--- config.mk ---
export PLATFORM = ihp-sg13g2
export DESIGN_NAME = wb_dest_queue_flat
export DESIGN_NICKNAME = d
export VERILOG_FILES = /design/src/rtl/wb_dest_queue_if.sv /design/src/rtl/wb_dest_queue.sv /design/src/flat_wrapper.sv
export SDC_FILE = /design/constraint.sdc
export NUM_CORES = 1
export LEC_CHECK = 0
export BUFFER_PORTS_ARGS = -buffer_cell sg13g2_buf_1
export CORE_MARGIN = 22
export CORE_UTILIZATION = 50
export CTS_CLUSTER_DIAMETER = 150
export DETAILED_ROUTE_END_ITERATION = 12
export GPL_ROUTABILITY_DRIVEN = 0
export PLACE_DENSITY = 0.82
export SYNTH_ARGS = -nofsm -noshare
export SYNTH_HDL_FRONTEND = slang
export SYNTH_SLANG_ARGS = --single-unit
export TNS_END_PERCENT = 5
--- constraint.sdc ---
create_clock -name clk -period 1.2 [get_ports clk]
set_input_delay 0.12 -clock clk [delete_from_list [all_inputs] [get_ports clk]]
set_output_delay 0.12 -clock clk [all_outputs]
set_load 0.05 [all_outputs]
--- src/rtl/wb_dest_queue_if.sv ---
// Write-back destination queue bus: producer-side enqueue, register-file drain,
// and hazard-side status (pending mask, occupancy).
interface wb_dest_queue_if #(
  parameter int DEPTH = 4,
  parameter int DW    = 32
);
  localparam int CW = $clog2(DEPTH) + 1;

  logic          enq_valid;
  logic          enq_ready;
  logic [4:0]    enq_addr;
  logic [DW-1:0] enq_data;
  logic          flush;
  logic          wr_stall;
  logic          wr_en;
  logic [4:0]    wr_addr;
  logic [DW-1:0] wr_data;
  logic [31:0]   pending;
  logic [CW-1:0] count;

  // Queue side.
  modport slave (
    input  enq_valid, enq_addr, enq_data, flush, wr_stall,
    output enq_ready, wr_en, wr_addr, wr_data, pending, count
  );

  // Producer / register-file side.
  modport master (
    output enq_valid, enq_addr, enq_data, flush, wr_stall,
    input  enq_ready, wr_en, wr_addr, wr_data, pending, count
  );
endinterface

--- src/rtl/wb_dest_queue.sv ---
// In-order write-back queue in front of the register file's single write port,
// with a per-register pending mask for hazard detection.
module wb_dest_queue #(
  parameter int DEPTH = 4,
  parameter int DW    = 32
) (
  input  logic            clk,
  input  logic            rst,
  wb_dest_queue_if.slave  bus
);
  localparam int PW = $clog2(DEPTH);
  localparam int CW = PW + 1;

  logic [4:0]    addr_q [DEPTH];
  logic [4:0]    addr_d [DEPTH];
  logic [DW-1:0] data_q [DEPTH];
  logic [DW-1:0] data_d [DEPTH];
  logic [PW-1:0] head_q, head_d;
  logic [PW-1:0] tail_q, tail_d;
  logic [CW-1:0] count_q, count_d;

  logic        wr_en;
  logic        deq_now;
  logic        enq_ready;
  logic        enq_fire;
  logic        deq_fire;
  logic [31:0] pending;

  // Handshake decode. A full queue still accepts when the head drains this cycle.
  always_comb begin
    wr_en     = (count_q != '0);
    deq_now   = wr_en && !bus.wr_stall;
    enq_ready = (count_q < CW'(DEPTH)) || deq_now;
    // Writes to r0 are acknowledged but never stored.
    enq_fire  = bus.enq_valid && enq_ready && !bus.flush && (bus.enq_addr != 5'd0);
    deq_fire  = deq_now && !bus.flush;
  end

  // Pending mask: an entry is live when its distance from head is below count.
  always_comb begin
    logic [PW-1:0] offset;
    pending = '0;
    offset  = '0;
    for (int i = 0; i < DEPTH; i++) begin
      offset = PW'(i) - head_q;
      if ({1'b0, offset} < count_q) pending[addr_q[i]] = 1'b1;
    end
    pending[0] = 1'b0;
  end

  // NOTE: every always_comb output gets a default first so no latch is inferred.
  always_comb begin
    addr_d  = addr_q;
    data_d  = data_q;
    head_d  = head_q;
    tail_d  = tail_q;
    count_d = count_q;
    if (bus.flush) begin
      head_d  = '0;
      tail_d  = '0;
      count_d = '0;
    end else begin
      if (enq_fire) begin
        addr_d[tail_q] = bus.enq_addr;
        data_d[tail_q] = bus.enq_data;
        tail_d         = tail_q + PW'(1);
      end
      if (deq_fire) head_d = head_q + PW'(1);
      unique case ({enq_fire, deq_fire})
        2'b10:   count_d = count_q + CW'(1);
        2'b01:   count_d = count_q - CW'(1);
        default: count_d = count_q;
      endcase
    end
  end

  // NOTE: the entry storage is reset too, so wr_addr/wr_data read 0 out of reset;
  // this costs reset fan-out on a small register array, not a RAM macro.
  // NOTE: sequential state uses non-blocking assignment only.
  always_ff @(posedge clk or negedge rst) begin
    if (!rst) begin
      head_q  <= '0;
      tail_q  <= '0;
      count_q <= '0;
      for (int i = 0; i < DEPTH; i++) begin
        addr_q[i] <= '0;
        data_q[i] <= '0;
      end
    end else begin
      head_q  <= head_d;
      tail_q  <= tail_d;
      count_q <= count_d;
      addr_q  <= addr_d;
      data_q  <= data_d;
    end
  end

  // Head entry drives the write port directly, so it is stable under stall.
  assign bus.wr_en     = wr_en;
  assign bus.wr_addr   = addr_q[head_q];
  assign bus.wr_data   = data_q[head_q];
  assign bus.enq_ready = enq_ready;
  assign bus.pending   = pending;
  assign bus.count     = count_q;
endmodule

--- src/flat_wrapper.sv ---
// flat-port wrapper written by rule: the top's interface ports become plain ports
module wb_dest_queue_flat 
#(
  parameter int DEPTH = 4,
  parameter int DW    = 32
)
  (clk, rst, bus_enq_valid, bus_enq_addr, bus_enq_data, bus_flush, bus_wr_stall, bus_enq_ready, bus_wr_en, bus_wr_addr, bus_wr_data, bus_pending, bus_count);
  wb_dest_queue_if #(.DEPTH(DEPTH), .DW(DW)) bus_i ();
  input  logic clk;
  input  logic rst;
  input wire logic [$bits(bus_i.enq_valid)-1:0] bus_enq_valid;
  input wire logic [$bits(bus_i.enq_addr)-1:0] bus_enq_addr;
  input wire logic [$bits(bus_i.enq_data)-1:0] bus_enq_data;
  input wire logic [$bits(bus_i.flush)-1:0] bus_flush;
  input wire logic [$bits(bus_i.wr_stall)-1:0] bus_wr_stall;
  output wire logic [$bits(bus_i.enq_ready)-1:0] bus_enq_ready;
  output wire logic [$bits(bus_i.wr_en)-1:0] bus_wr_en;
  output wire logic [$bits(bus_i.wr_addr)-1:0] bus_wr_addr;
  output wire logic [$bits(bus_i.wr_data)-1:0] bus_wr_data;
  output wire logic [$bits(bus_i.pending)-1:0] bus_pending;
  output wire logic [$bits(bus_i.count)-1:0] bus_count;
  assign bus_i.enq_valid = bus_enq_valid;
  assign bus_i.enq_addr = bus_enq_addr;
  assign bus_i.enq_data = bus_enq_data;
  assign bus_i.flush = bus_flush;
  assign bus_i.wr_stall = bus_wr_stall;
  assign bus_enq_ready = bus_i.enq_ready;
  assign bus_wr_en = bus_i.wr_en;
  assign bus_wr_addr = bus_i.wr_addr;
  assign bus_wr_data = bus_i.wr_data;
  assign bus_pending = bus_i.pending;
  assign bus_count = bus_i.count;
  wb_dest_queue #(.DEPTH(DEPTH), .DW(DW)) u_core (.clk(clk), .rst(rst), .bus(bus_i));
endmodule
# Yosys cells after proc, flatten, opt, wreduce, memory -nomap -nowiden
# Cells that the tools add are included.
[word_totals] out_inout_bits=74 ff_bits=155
[op_classes] n_reduce_logical=19 bitwise=6 order_cmp=16 n_addsub=8 n_eq_ne=2 muxes=30
[op_table] operator="$mux 32" count=7
[op_table] operator="$bwmux 128" count=1
[op_table] operator="$or 32x32->32" count=3
[op_table] operator="$bmux 32 s2" count=1
[op_table] operator="$demux 32 s2" count=1
[op_table] operator="$lt 5x6->1 const B" count=4
[op_table] operator="$bwmux 20" count=1
[op_table] operator="$demux 1 s5" count=4
[op_table] operator="$ge 5x1->1 const B" count=4
[op_table] operator="$mux 5" count=3
[op_table] operator="$lt 2x3->1" count=4
[op_table] operator="$bmux 5 s2" count=1
[op_table] operator="$demux 5 s2" count=1
[op_table] operator="$logic_and 1x1->1" count=10
[op_table] operator="$mux 2" count=4
[op_table] operator="$ge 3x3->1 const B" count=2
[op_table] operator="$not 2->3" count=2
[op_table] operator="$pmux 3 s2" count=1
[op_table] operator="$reduce_bool 3->1" count=2
[op_table] operator="$reduce_bool 5->1" count=1
[op_table] operator="$add 2x1->2 const B" count=2
[op_table] operator="$mux 1" count=4
[op_table] operator="$reduce_bool 2->1" count=2
[op_table] operator="$sub 1x2->2 const A" count=2
[op_table] operator="12 further kinds" count=14

# Logic depth before layout (Yosys ltp)
# Gate-level depths: netlist of run 1.
[logic_depth] word_depth=11 mapped_depth=9

# Worst setup path before layout of run 1
# No wires, ideal clock.
[synth_timing] path_type="register to output" start="register u_core.count_q[1] (netlist: u_core.bus.count[1])" end="output port bus_pending[12]" required_ns=1.080 setup_slack_ns=-0.432 path_buffers=3 arrival_ns=1.512 path_stages_with_launch=9 path_cell_list="dfrbpq_1 buf_8 o21ai_1 a221oi_1 or2_1 buf_2 buf_8 nand3_1 o21ai_1"
[synth_between] elab_chain_cells=8
[synth_lines] item="start, declared" line="wb_dest_queue.sv:20" rtl="logic [CW-1:0] count_q, count_d;"
[synth_lines] item="start signal, assigned" line="wb_dest_queue.sv:92" rtl="count_q <= count_d;"
[synth_lines] item="$lt 2x3->1" line="wb_dest_queue.sv:46" rtl="if ({1'b0, offset} < count_q) pending[addr_q[i]] = 1'b1;"
[synth_lines] item="$mux 32" line="wb_dest_queue.sv:46"
[synth_lines] item="$or 32x32->32 (no line)"
[synth_lines] item="$mux 32" line="wb_dest_queue.sv:46"
[synth_lines] item="$or 32x32->32 (no line)"
[synth_lines] item="$mux 32" line="wb_dest_queue.sv:46"
[synth_lines] item="$or 32x32->32 (no line)"
[synth_lines] item="$mux 32 (*)" line="wb_dest_queue.sv:46"
[synth_lines] item="end, declared" line="flat_wrapper.sv:20" rtl="output wire logic [$bits(bus_i.pending)-1:0] bus_pending;"
# Every way passes the cells marked *; elsewhere a longest branch is shown, timed or not.

# Worst setup path in the final report of run 1
# Ends and elaborated chain as after synthesis.

==> results.md, run 1 <==
* Status: finished, violations left
* Failing checks: max-fanout violations, negative setup slack
* Most frequent cells in the layout: 151 x dfrbpq_1, 148 x mux2_1, 135 x buf_8, 114 x buf_1, 37 x mux4_1
* ANT cells at 0
* Detailed Routing Iterations Pass 1 at 5
* Post-DRT Antenna Nets at 0
* CP required at roughly 1100 ps
* Skew-Pair Late Insertion Delay at 370 ps
* FMAX at about 580 MHz
* Metal3 WL post-DR at 14.6 mm
* Final period utilization at 143%
* Distinct cells, synth at 34
* Max Cap Viol at 0
* NumNets Final at between 1000 and 1500
* Starting DRC count in detailed routing at ~560
* Setup crit end kind: primary output
* Max Slew Vio Count at 0
* Slew @ Worst Pin at roughly 320 ps
* Vias per Instance at between 7 and 8
* Layout fillers at roughly 1200
* CTS Root Cell: buf_8
* Vias at around 7000
* Tapcell Cnt at 0
* Antenna violations before repair at 0
* Switch share at roughly a quarter
* Sequential share of the synthesized area at 50.2%
* Fin. Hold Viols at 0
* Port bufs at roughly 110
* Row Count at 45
* Cell internal pwr at roughly 15000 uW
* Width of the die at 218 um
* Detailed-route wire length per cell at 38.4 um
* DRC at 0
* Worst Hold Class: in2reg
* Sequential Power Share at about half
* Largest net degree at the start of global routing at 17
* Worst setup path category: reg2out
* GRT overflow at 0
* H-tree levels at 5
* Area Overhead vs Synth at 33.9%
* Leak at around 0.81 uW
* Most common cell after layout, fill and taps aside: dfrbpq_1
* Final worst-path setup slack at -519 ps
* Dpl ws at -242 ps
* Core Area at between 20000 and 30000 um2
* Comb pwr share at roughly 22%
* Global Route Usage Sum at approximately 10%
* Longest Clk Path Bufs at 3
* Crit path launch type: flip-flop
* Mapped Cells at 685
* Worst ir drop on vdd at between 0.01 and 0.015 V
* Synth Cell Area at about 15000 um2
* First-pass GRT wire length at 55.3 mm
* RSZ-0062 raised after global routing: true
* Clock Skew at approximately 11 ps
* Setup violators final at 89
* # IOs at ~120
* Vias in the first global route at approximately 7000
* Critical Path Fanout Max at 6
* Die height at approximately 220 um
* CTS tree: done
* Yosys reg bits at around 160
* Total CTS buffers at between 40 and 50
* Placed wire-length estimate at 25.7 mm
* Max-fanout violation count at 1
* Syn avg cell area at roughly 22 um2
* PwrDens at between 900 and 1000 nW/um2
* DIE AREA at 47500 um2
* Clock network power share at 29.1%
* Share of layout cells above drive strength 1 at a little under a quarter
* Fin crit period at around 1700 ps
* Net Sw Power at approximately 4700 uW
* Post-synth net total at slightly above 700
* Routed wire length at ~37 mm
* Arrival time worst endpoint at between 1500 and 2000 ps
* Sink Count at 155
* Fin Setup TNS at -23110 ps
* Metal2 wire length at 20.2 mm
* Rel. slew slack at between 80% and 90%
* Starting Density at 51.2%
* Synth Warn # at 1
* Reg clk slew, reported paths at ~30 ps
* Metal4 wire len at between 2 and 2.5 mm
==> worst paths after layout <==
kind                       cells after the start           startpoint           endpoint  slack [ps]
max                                            8  u_core.bus.count[1]    bus_pending[12]        -520
min                                            2     bus_enq_data[14]  u_core.data_q[46]          40
max reg2reg                                    7  u_core.bus.count[2]  u_core.data_q[20]         -30
min reg2reg                                    1    u_core.data_q[82]  u_core.data_q[82]         320
max in group asynchronous                      3                  rst  u_core.data_q[32]         640
min in group asynchronous                      2                  rst  u_core.data_q[92]         200
==> cell type report <==
cell class / count / area (um2) / share of cell area [%]
Clock buffer: 49 / 1500 / 7.43
Inverter: 10 / 56.2 / 0.278
Timing Repair Buffer: 301 / 4370 / 21.6
Multi-Input combinational cell: 446 / 6670 / 33.0
Sequential cell: 155 / 7600 / 37.5
Clock inverter: 5 / 27.2 / 0.134
Tie cell: 1 / 7.26 / 0.0359
==> registers in the layout (all words and copies together), names as in the netlist <==
signal            cells
u_core.bus.count      3
u_core.addr_q        20
u_core.tail_q         2
u_core.data_q       128
u_core.head_q         2
==> cells in the mapped netlist (all sizes together) <==
cell type,number,area share [%]
a21o,1,0.084
a21oi,10,0.64
a221oi,23,2.2
a22oi,11,0.79
and2,13,0.78
and3,1,0.084
buf,73,5.4
dfrbpq,155,50
inv,10,0.36
mux2,148,18
mux4,37,9.3
nand2,18,0.86
nand2b,15,0.90
nand3,32,1.9
nand3b,4,0.34
nand4,13,0.94
nor2,33,1.6
nor2b,8,0.48
nor3,28,1.7
nor4,7,0.58
o21ai,30,1.8
or2,5,0.30
or3,3,0.25
or4,3,0.29
tielo,1,0.048
xnor2,2,0.19
xor2,1,0.096
==> power by group through the flow <==
stage / logic [uW] / clock network (uW) / registers [uW]
floorplan: 2750 / 0 / 9220
global placement: 4100 / 0 / 9540
detailed placement: 4200 / 0 / 9600
CTS: 4380 / 5730 / 9570
global route: 4670 / 6000 / 9730
finish: 4450 / 5780 / 9630
==> stage by stage <==
| stage | std cells | hold slack, ps | util (%) | cell area [um2] | total power [uW] |
|---|---|---|---|---|---|
| final | 967 | 38.6 | 68.5 | 20200 | 19900 |
| after CTS | 965 | 0.884 | 68.2 | 20200 | 19700 |
| after global routing | 967 | 17.9 | 68.5 | 20200 | 20400 |
| after global placement | 876 | 308 | 60.4 | 17900 | 13600 |
| after floorplan | 685 | 217 | - | 15100 | 12000 |
| after detailed placement | 876 | 311 | 60.4 | 17900 | 13800 |
==> layer usage <==
layer,part of all wire [%],up-vias,global-route usage (%)
Metal3,39,332,14.3
Metal4,6.2,8,0.716
Metal2,54,3408,27.7
Metal5,0.062,-,0
Metal1,-,3264,-
==> logic make-up after synthesis <==
| group | share of synthesized area (%) |
|---|---|
| DFF | 50.2 |
| xor gates and xnor gates | 0.288 |
| muxes | 27.1 |
| AOI/OAI and AO/OA | 5.52 |
| other | 0.0480 |
| buffers and inverters | 5.80 |
| and+or+nand+nor | 11.1 |
==> repair_timing <==
item,CTS,global route
resized for setup,50,11
endpoints found under the hold margin,96,2
pin swaps,25,10
hold buffers,29,1
setup endpoints to repair,201,185
setup buffers,6,1
==> critical path: stages, from the launching register on <==
cell      delay, ps
dfrbpq_2        200
buf_1            90
nor2b_1          80
o21ai_1         150
a21oi_2         160
buf_2           130
a221oi_1        190
o21ai_1         130
buf_8           120
Note: power is estimated with default switching activity, not from simulation.
==> run 2, diff against run 1 <==
==> constraint.sdc (replaced) <==
create_clock -name clk -period 1.2 [get_ports clk]
set_input_delay 0.12 -clock clk [delete_from_list [all_inputs] [get_ports clk]]
set_output_delay 0.12 -clock clk [all_outputs]
set_load 0.02 [all_outputs]
==> results.md, run 2 (synthesis gave the netlist of run 1 again) <==
* Status: finished, violations left (unchanged)
* Failing checks: max-fanout violations, negative setup slack (unchanged)
* PwrDens at 969 nW/um2 (was 981 nW/um2)
* Worst r2r dst: u_core.data_q[85] (was u_core.data_q[20])
* CP max stage delay at 230 ps (was 200 ps)
* Net Sw Power at 4030 uW (was 4710 uW)
* Core Util, Final at 64.7% (was 68.5%)
* R2r setup slk at 30 ps (was -30 ps)
* CTS Root Cell: buf_8 (unchanged)
* Worst ir drop on vdd at 0.0144 V (was 0.0139 V)
* DRC at 0 (unchanged)
* Starting Density at 51.2% (unchanged)
* Rel. slew slack at 89.0% (was 87.4%)
* Dpl ws at -165 ps (was -242 ps)
* Reg clk slew, reported paths at 30 ps (about the same)
* ANT cells at 0 (unchanged)
* Port bufs at 114 (unchanged)
* Max reg flops at 128 (unchanged)
* Metal4 wire len at 1.38 mm (was 2.28 mm)
* Core Area at 29600 um2 (unchanged)
* Metal3 WL post-DR at 14.6 mm (about the same)
* Final period utilization at 142% (was 143%)
* Routed wire length at 34.8 mm (was 37.1 mm)
* Area Overhead vs Synth at 26.4% (was 33.9%)
* Setup crit end kind: primary output (unchanged)
* RR Startpoint: u_core.bus.count[2] (unchanged)
* First-pass GRT wire length at 50.7 mm (was 55.3 mm)
* Most common cell after layout, fill and taps aside: buf_1 (was dfrbpq_1)
* CTS tree: done (unchanged)
* DIE AREA at 47500 um2 (unchanged)
* Tapcell Cnt at 0 (unchanged)
* CP required at 1080 ps (about the same)
* GRT overflow at 0 (unchanged)
* Width of the die at 218 um (unchanged)
* Critical path's slowest cell: o21ai_1 (was dfrbpq_2)
* Post-DRT Antenna Nets at 0 (unchanged)
* Crit path launch type: flip-flop (unchanged)
* Fin. Hold Viols at 0 (unchanged)
* Critical path startpoint: u_core.head_q[1] (was u_core.bus.count[1])
* Die height at 218 um (unchanged)
* FMAX at 586 MHz (was 582 MHz)
* Arrival time worst endpoint at 1590 ps (was 1600 ps)
* Starting DRC count in detailed routing at 506 (was 561)
* Placed wire-length estimate at 24.5 mm (was 25.7 mm)
* Setup violators final at 68 (was 89)
* Hold path cells at 2 (unchanged)
* Max Cap Viol at 0 (unchanged)
* Max-fanout violation count at 1 (unchanged)
* Largest net degree at the start of global routing at 17 (unchanged)
* Most frequent cells in the layout: 161 x buf_1, 150 x dfrbpq_1, 148 x mux2_1, 63 x buf_2, 61 x buf_8 (was 151 x dfrbpq_1, 148 x mux2_1, 135 x buf_8, 114 x buf_1, 37 x mux4_1)
* R2R depth at 7 (unchanged)
* Vias in the first global route at 6845 (was 7090)
* Final worst-path setup slack at -507 ps (was -519 ps)
* Share of layout cells above drive strength 1 at 18.5% (was 22.9%)
* Skew-Pair Late Insertion Delay at 360 ps (was 370 ps)
* Max Slew Vio Count at 0 (unchanged)
* Switch share at 21.7% (was 23.7%)
* Critical Path Fanout Max at 8 (was 6)
* Slew @ Worst Pin at 277 ps (was 315 ps)
* Worst Hold Class: in2reg (unchanged)
* Antenna violations before repair at 0 (unchanged)
* Sink Count at 155 (unchanged)
* Metal2 wire length at 18.7 mm (was 20.2 mm)
* Cell internal pwr at 14500 uW (was 15200 uW)
* NumNets Final at 1011 (was 1006)
* Sequential Power Share at 51.9% (was 48.5%)
* # IOs at 116 (unchanged)
* Leak at 0.837 uW (was 0.812 uW)
* Clock network power share at 30.8% (was 29.1%)
* Critical path destination: bus_pending[6] (was bus_pending[12])
* Crit-path cells: buf_1 > a22oi_1 > o21ai_1 > buf_4 > buf_4 > a22oi_1 > nand3_1 > buf_2 (was buf_1 > nor2b_1 > o21ai_1 > a21oi_2 > buf_2 > a221oi_1 > o21ai_1 > buf_8)
* Comb pwr share at 17.3% (was 22.4%)
* Worst setup path category: reg2out (unchanged)
* Total CTS buffers at 49 (unchanged)
* Detailed-route wire length per cell at 35.8 um (was 38.4 um)
* H-tree levels at 5 (unchanged)
* Global Route Usage Sum at 9.29% (was 10.3%)
* RSZ-0062 raised after global routing: true (unchanged)
* Clock Skew at 3.48 ps (was 11.5 ps)
* Vias per Instance at 7.06 (was 7.25)
* Layout fillers at 1264 (was 1175)
* Fin crit period at 1710 ps (was 1720 ps)
* Row Count at 45 (unchanged)
* Vias at 6864 (was 7012)
* Longest Clk Path Bufs at 3 (unchanged)
* Detailed Routing Iterations Pass 1 at 5 (unchanged)
* Largest Register: u_core.data_q (unchanged)
## run 2: cell count changes in the layout (fill, tap and decap cells not counted)
cell	previous run	this run
a21oi_1	6	8
a21oi_2	4	2
buf_1	114	161
buf_2	27	63
buf_4	28	24
buf_8	135	61
dfrbpq_1	151	150
dfrbpq_2	4	5
nor2b_1	8	6
nor2b_2	0	2
nor3_1	26	27
nor3_2	2	1
nor4_1	6	5
nor4_2	1	2
## run 2: repair_timing
action,in CTS,in global routing
hold buffers,30,0
setup buffers,3,2
pin swaps,20,7
endpoints found under the setup margin,119,176
hold endpoints to repair,104,0
resized for setup,61,18
## run 2: how the worst min path moves through the flow
stage / start / end / slack, ps
4_1_cts: bus_enq_data[7] / u_core.data_q[39] / 4
6_report: bus_enq_data[7] / u_core.data_q[39] / 20
3_5_place_dp: u_core.data_q[9] / u_core.data_q[9] / 310
2_1_floorplan: rst / u_core.addr_q[0] / 220
5_1_grt: bus_enq_data[7] / u_core.data_q[103] / 4
3_3_place_gp: u_core.data_q[90] / u_core.data_q[90] / 310
## run 2: worst max-delay path, delay by kind of cell (launching register included)
family	cells	cell delay, ps
buf+inv	4	540
simple gates	1	70
compound gates	3	420
flops	1	210
## run 2: final cells by class
class	count	area [um2]	area share, %
sequential	155	7600	39.8
multi-input combinational	446	6670	34.9
timing repair buffer	306	3240	16.9
clock buffer	49	1500	7.87
inverter	10	56.2	0.294
clock inverter	5	27.2	0.142
tie	1	7.26	0.0380
## run 2: power groups by stage
stage	Clock [uW]	Combinational, uW	Sequential [uW]
finish	5710	3200	9610
global route	5950	3420	9710
CTS	5710	3140	9560
detailed placement	0	2990	9590
global placement	0	2910	9530
floorplan	0	2260	9210
## run 2: metrics by stage
step	std cells	hold WS [ps]	setup TNS, ps	instance area, um2	power, uW
after floorplan	685	217	-579	15100	11500
after global placement	883	308	-8420	16800	12400
after detailed placement	883	310	-10720	16800	12600
after CTS	970	4.29	-21850	19000	18400
after global routing	972	4.04	-31070	19100	19100
final	972	20.0	-21560	19100	18500
## run 2: layer usage
metal	vias to the layer above	part of all wire [%]	global-route usage [%]
Metal5	-	0.18	0
Metal4	14	4.0	0.0558
Metal3	255	42	14.2
Metal2	3318	54	24.1
Metal1	3277	-	-
==> run 3, diff against run 2 <==
- clock period: 1.2 -> 1.8 ns (I/O delays scaled with it)
==> results.md, run 3 (synthesis gave the netlist of run 1 again) <==
* Status: finished, violations left (unchanged)
* Failing checks: max-fanout violations (was max-fanout violations, negative setup slack)
* Rel. slew slack at 81.5% (was 89.0%)
* GRT overflow at 0 (unchanged)
* Non-filler cells, final at 902 (was 972)
* Worst r2r dst: u_core.data_q[80] (was u_core.data_q[85])
* Slew @ Worst Pin at 463 ps (was 277 ps)
* Global Route Usage Sum at 8.68% (was 9.29%)
* Starting Density at 51.2% (unchanged)
* PwrDens at 677 nW/um2 (was 969 nW/um2)
* Longest Clk Path Bufs at 3 (unchanged)
* Setup violators final at 0 (was 68)
* FMAX at roughly 560 MHz
* Hold_buf cts at 0 (was 30)
* Switch share at 21.0% (was 21.7%)
* R2R depth at 6 (was 7)
* Largest net degree at the start of global routing at 17 (unchanged)
* Routed wire length at 31.4 mm (was 34.8 mm)
* Worst Hold Class: in2reg (unchanged)
* Vias per Instance at 7.15 (was 7.06)
* Crit path launch type: flip-flop (unchanged)
* Placed wire-length estimate at 23.7 mm (was 24.5 mm)
* H-tree levels at 5 (unchanged)
* Comb pwr share at 16.1% (was 17.3%)
* Detailed Routing Iterations Pass 1 at 5 (unchanged)
* Sequential Power Share at 52.6% (was 51.9%)
* Inst Count DP at 832 (was 883)
* DIE AREA at 47500 um2 (unchanged)
* NumNets Final at 941 (was 1011)
* Area Overhead vs Synth at 18.0% (was 26.4%)
* Largest Register: u_core.data_q (unchanged)
* First-pass GRT wire length at 47.5 mm (was 50.7 mm)
* Width of the die at 218 um (unchanged)
* # IOs at 116 (unchanged)
* Fin. Hold Viols at 0 (unchanged)
* Max Cap Viol at 0 (unchanged)
* Critical path's slowest cell: a221oi_1 (was o21ai_1)
* Crit-path most repeated cell: buf_2
* Worst ir drop on vdd at 0.00677 V (was 0.0144 V)
* CP required at 1620 ps (was 1080 ps)
* Reg clk slew, reported paths at 30 ps (about the same)
* Vias in the first global route at 6516 (was 6845)
* Setup crit end kind: primary output (unchanged)
* Antenna violations before repair at 0 (unchanged)
* Sink Count at 155 (unchanged)
* CTS Root Cell: buf_8 (unchanged)
* Clock Skew at 6.50 ps (was 3.48 ps)
* Total power at 12100 uW (was 18500 uW)
* Share of layout cells above drive strength 1 at 14.6% (was 18.5%)
* Row Count at 45 (unchanged)
* Critical path startpoint: u_core.head_q[1] (unchanged)
* Vias at 6450 (was 6864)
* Cell internal pwr at 9540 uW (was 14500 uW)
* Max-fanout violation count at 1 (unchanged)
* Crit-path cells: buf_8 > a221oi_1 > or2_1 > buf_2 > nand3b_1 > o21ai_1 > buf_2 (was buf_1 > a22oi_1 > o21ai_1 > buf_4 > buf_4 > a22oi_1 > nand3_1 > buf_2)
* Post-DRT Antenna Nets at 0 (unchanged)
* Clock network power share at 31.3% (was 30.8%)
* Core Area at 29600 um2 (unchanged)
* Total CTS buffers at 49 (unchanged)
* Most common cell after layout, fill and taps aside: buf_1 (unchanged)
* Hold slack at 49.0 ps (was 20.0 ps)
* Skew-Pair Late Insertion Delay at 360 ps (about the same)
* Worst setup path category: reg2out (unchanged)
* Final period utilization at just under 100%
* Die height at 218 um (unchanged)
* Net Sw Power at 2530 uW (was 4030 uW)
* CTS tree: done (unchanged)
* R2r setup slk at 280 ps (was 30 ps)
* Leak at 0.880 uW (was 0.837 uW)
* Critical Path Fanout Max at 8 (unchanged)
* Most frequent cells in the layout: 172 x buf_1, 153 x dfrbpq_1, 148 x mux2_1, 51 x buf_2, 38 x buf_8 (was 161 x buf_1, 150 x dfrbpq_1, 148 x mux2_1, 63 x buf_2, 61 x buf_8)
* ANT cells at 0 (unchanged)
* Tapcell Cnt at 0 (unchanged)
* RR Startpoint: u_core.bus.count[2] (unchanged)
* RSZ-0062 raised after global routing: true (unchanged)
* Port bufs at 114 (unchanged)
* Detailed-route wire length per cell at 34.8 um (was 35.8 um)
* DRC at 0 (unchanged)
* Starting DRC count in detailed routing at 443 (was 506)
* Fin crit period at approximately 1800 ps
* Max reg flops at 128 (unchanged)
* Critical path destination: bus_pending[25] (was bus_pending[6])
* CP max stage delay at 230 ps (about the same)
* Arrival time worst endpoint at 1600 ps (was 1590 ps)
* Max Slew Vio Count at 0 (unchanged)
[run 3: cell count changes in the layout (fill, tap and decap cells not counted), sizes merged]
cell and delta:
buf -40, dlygate4sd3 -30
[run 3: through the flow]
| step | setup WS [ps] | utilization (%) | setup TNS, ps | cell area (um2) |
|---|---|---|---|---|
| after floorplan | 433 | - | 0 | 15100 |
| after global placement | 179 | 54.1 | 0 | 16000 |
| after detailed placement | 108 | 54.1 | 0 | 16000 |
| after CTS | -17.6 | 59.7 | -50.8 | 17600 |
| after global routing | -79.4 | 60.4 | -1150 | 17800 |
| final | 18.6 | 60.4 | 0 | 17800 |
[run 3: worst min path at each step]
| stage | from | end | slack (ps) | cells after the start |
|---|---|---|---|---|
| 6_report | bus_enq_data[5] | u_core.data_q[37] | 50 | 2 |
| 5_1_grt | bus_enq_data[30] | u_core.data_q[30] | 30 | 2 |
| 4_1_cts | bus_enq_data[30] | u_core.data_q[94] | 30 | 2 |
| 3_5_place_dp | u_core.data_q[102] | u_core.data_q[102] | 310 | 1 |
| 3_3_place_gp | u_core.data_q[122] | u_core.data_q[122] | 310 | 1 |
| 2_1_floorplan | rst | u_core.addr_q[0] | 280 | 0 |
[run 3: repair_timing]
action,CTS,global route
setup buffers,3,13
pin swaps,3,16
resized for setup,30,35
setup endpoints to repair,58,53
[run 3: layout make-up]
cell class | instances | area [um2]
Inverter | 10 | 56.2
Sequential cell | 155 | 7600
Clock buffer | 49 | 1500
Multi-Input combinational cell | 446 | 6700
Fill cell | 1391 | 11700
Tie cell | 1 | 7.26
Clock inverter | 5 | 27.2
Timing Repair Buffer | 236 | 1950
[run 3: power groups by stage]
| stage | registers, uW | logic [uW] | clock network (uW) |
|---|---|---|---|
| global placement | 6350 | 1840 | 0 |
| floorplan | 6140 | 1510 | 0 |
| CTS | 6360 | 1920 | 3790 |
| global route | 6430 | 2090 | 3950 |
| finish | 6360 | 1940 | 3770 |
| detailed placement | 6370 | 1880 | 0 |
[run 3: per-layer routing]
metal	track usage, %	routed length [um]
Metal4	0.0930	1440
Metal5	0	28
Metal2	22.3	16200
Metal3	13.4	13800
[run 3: worst max-delay path: cells and delay by family (launching register included)]
family | cells | cell delay, ps
compound gates | 2 | 370
buf+inv | 3 | 340
simple gates | 2 | 310
flops | 1 | 220
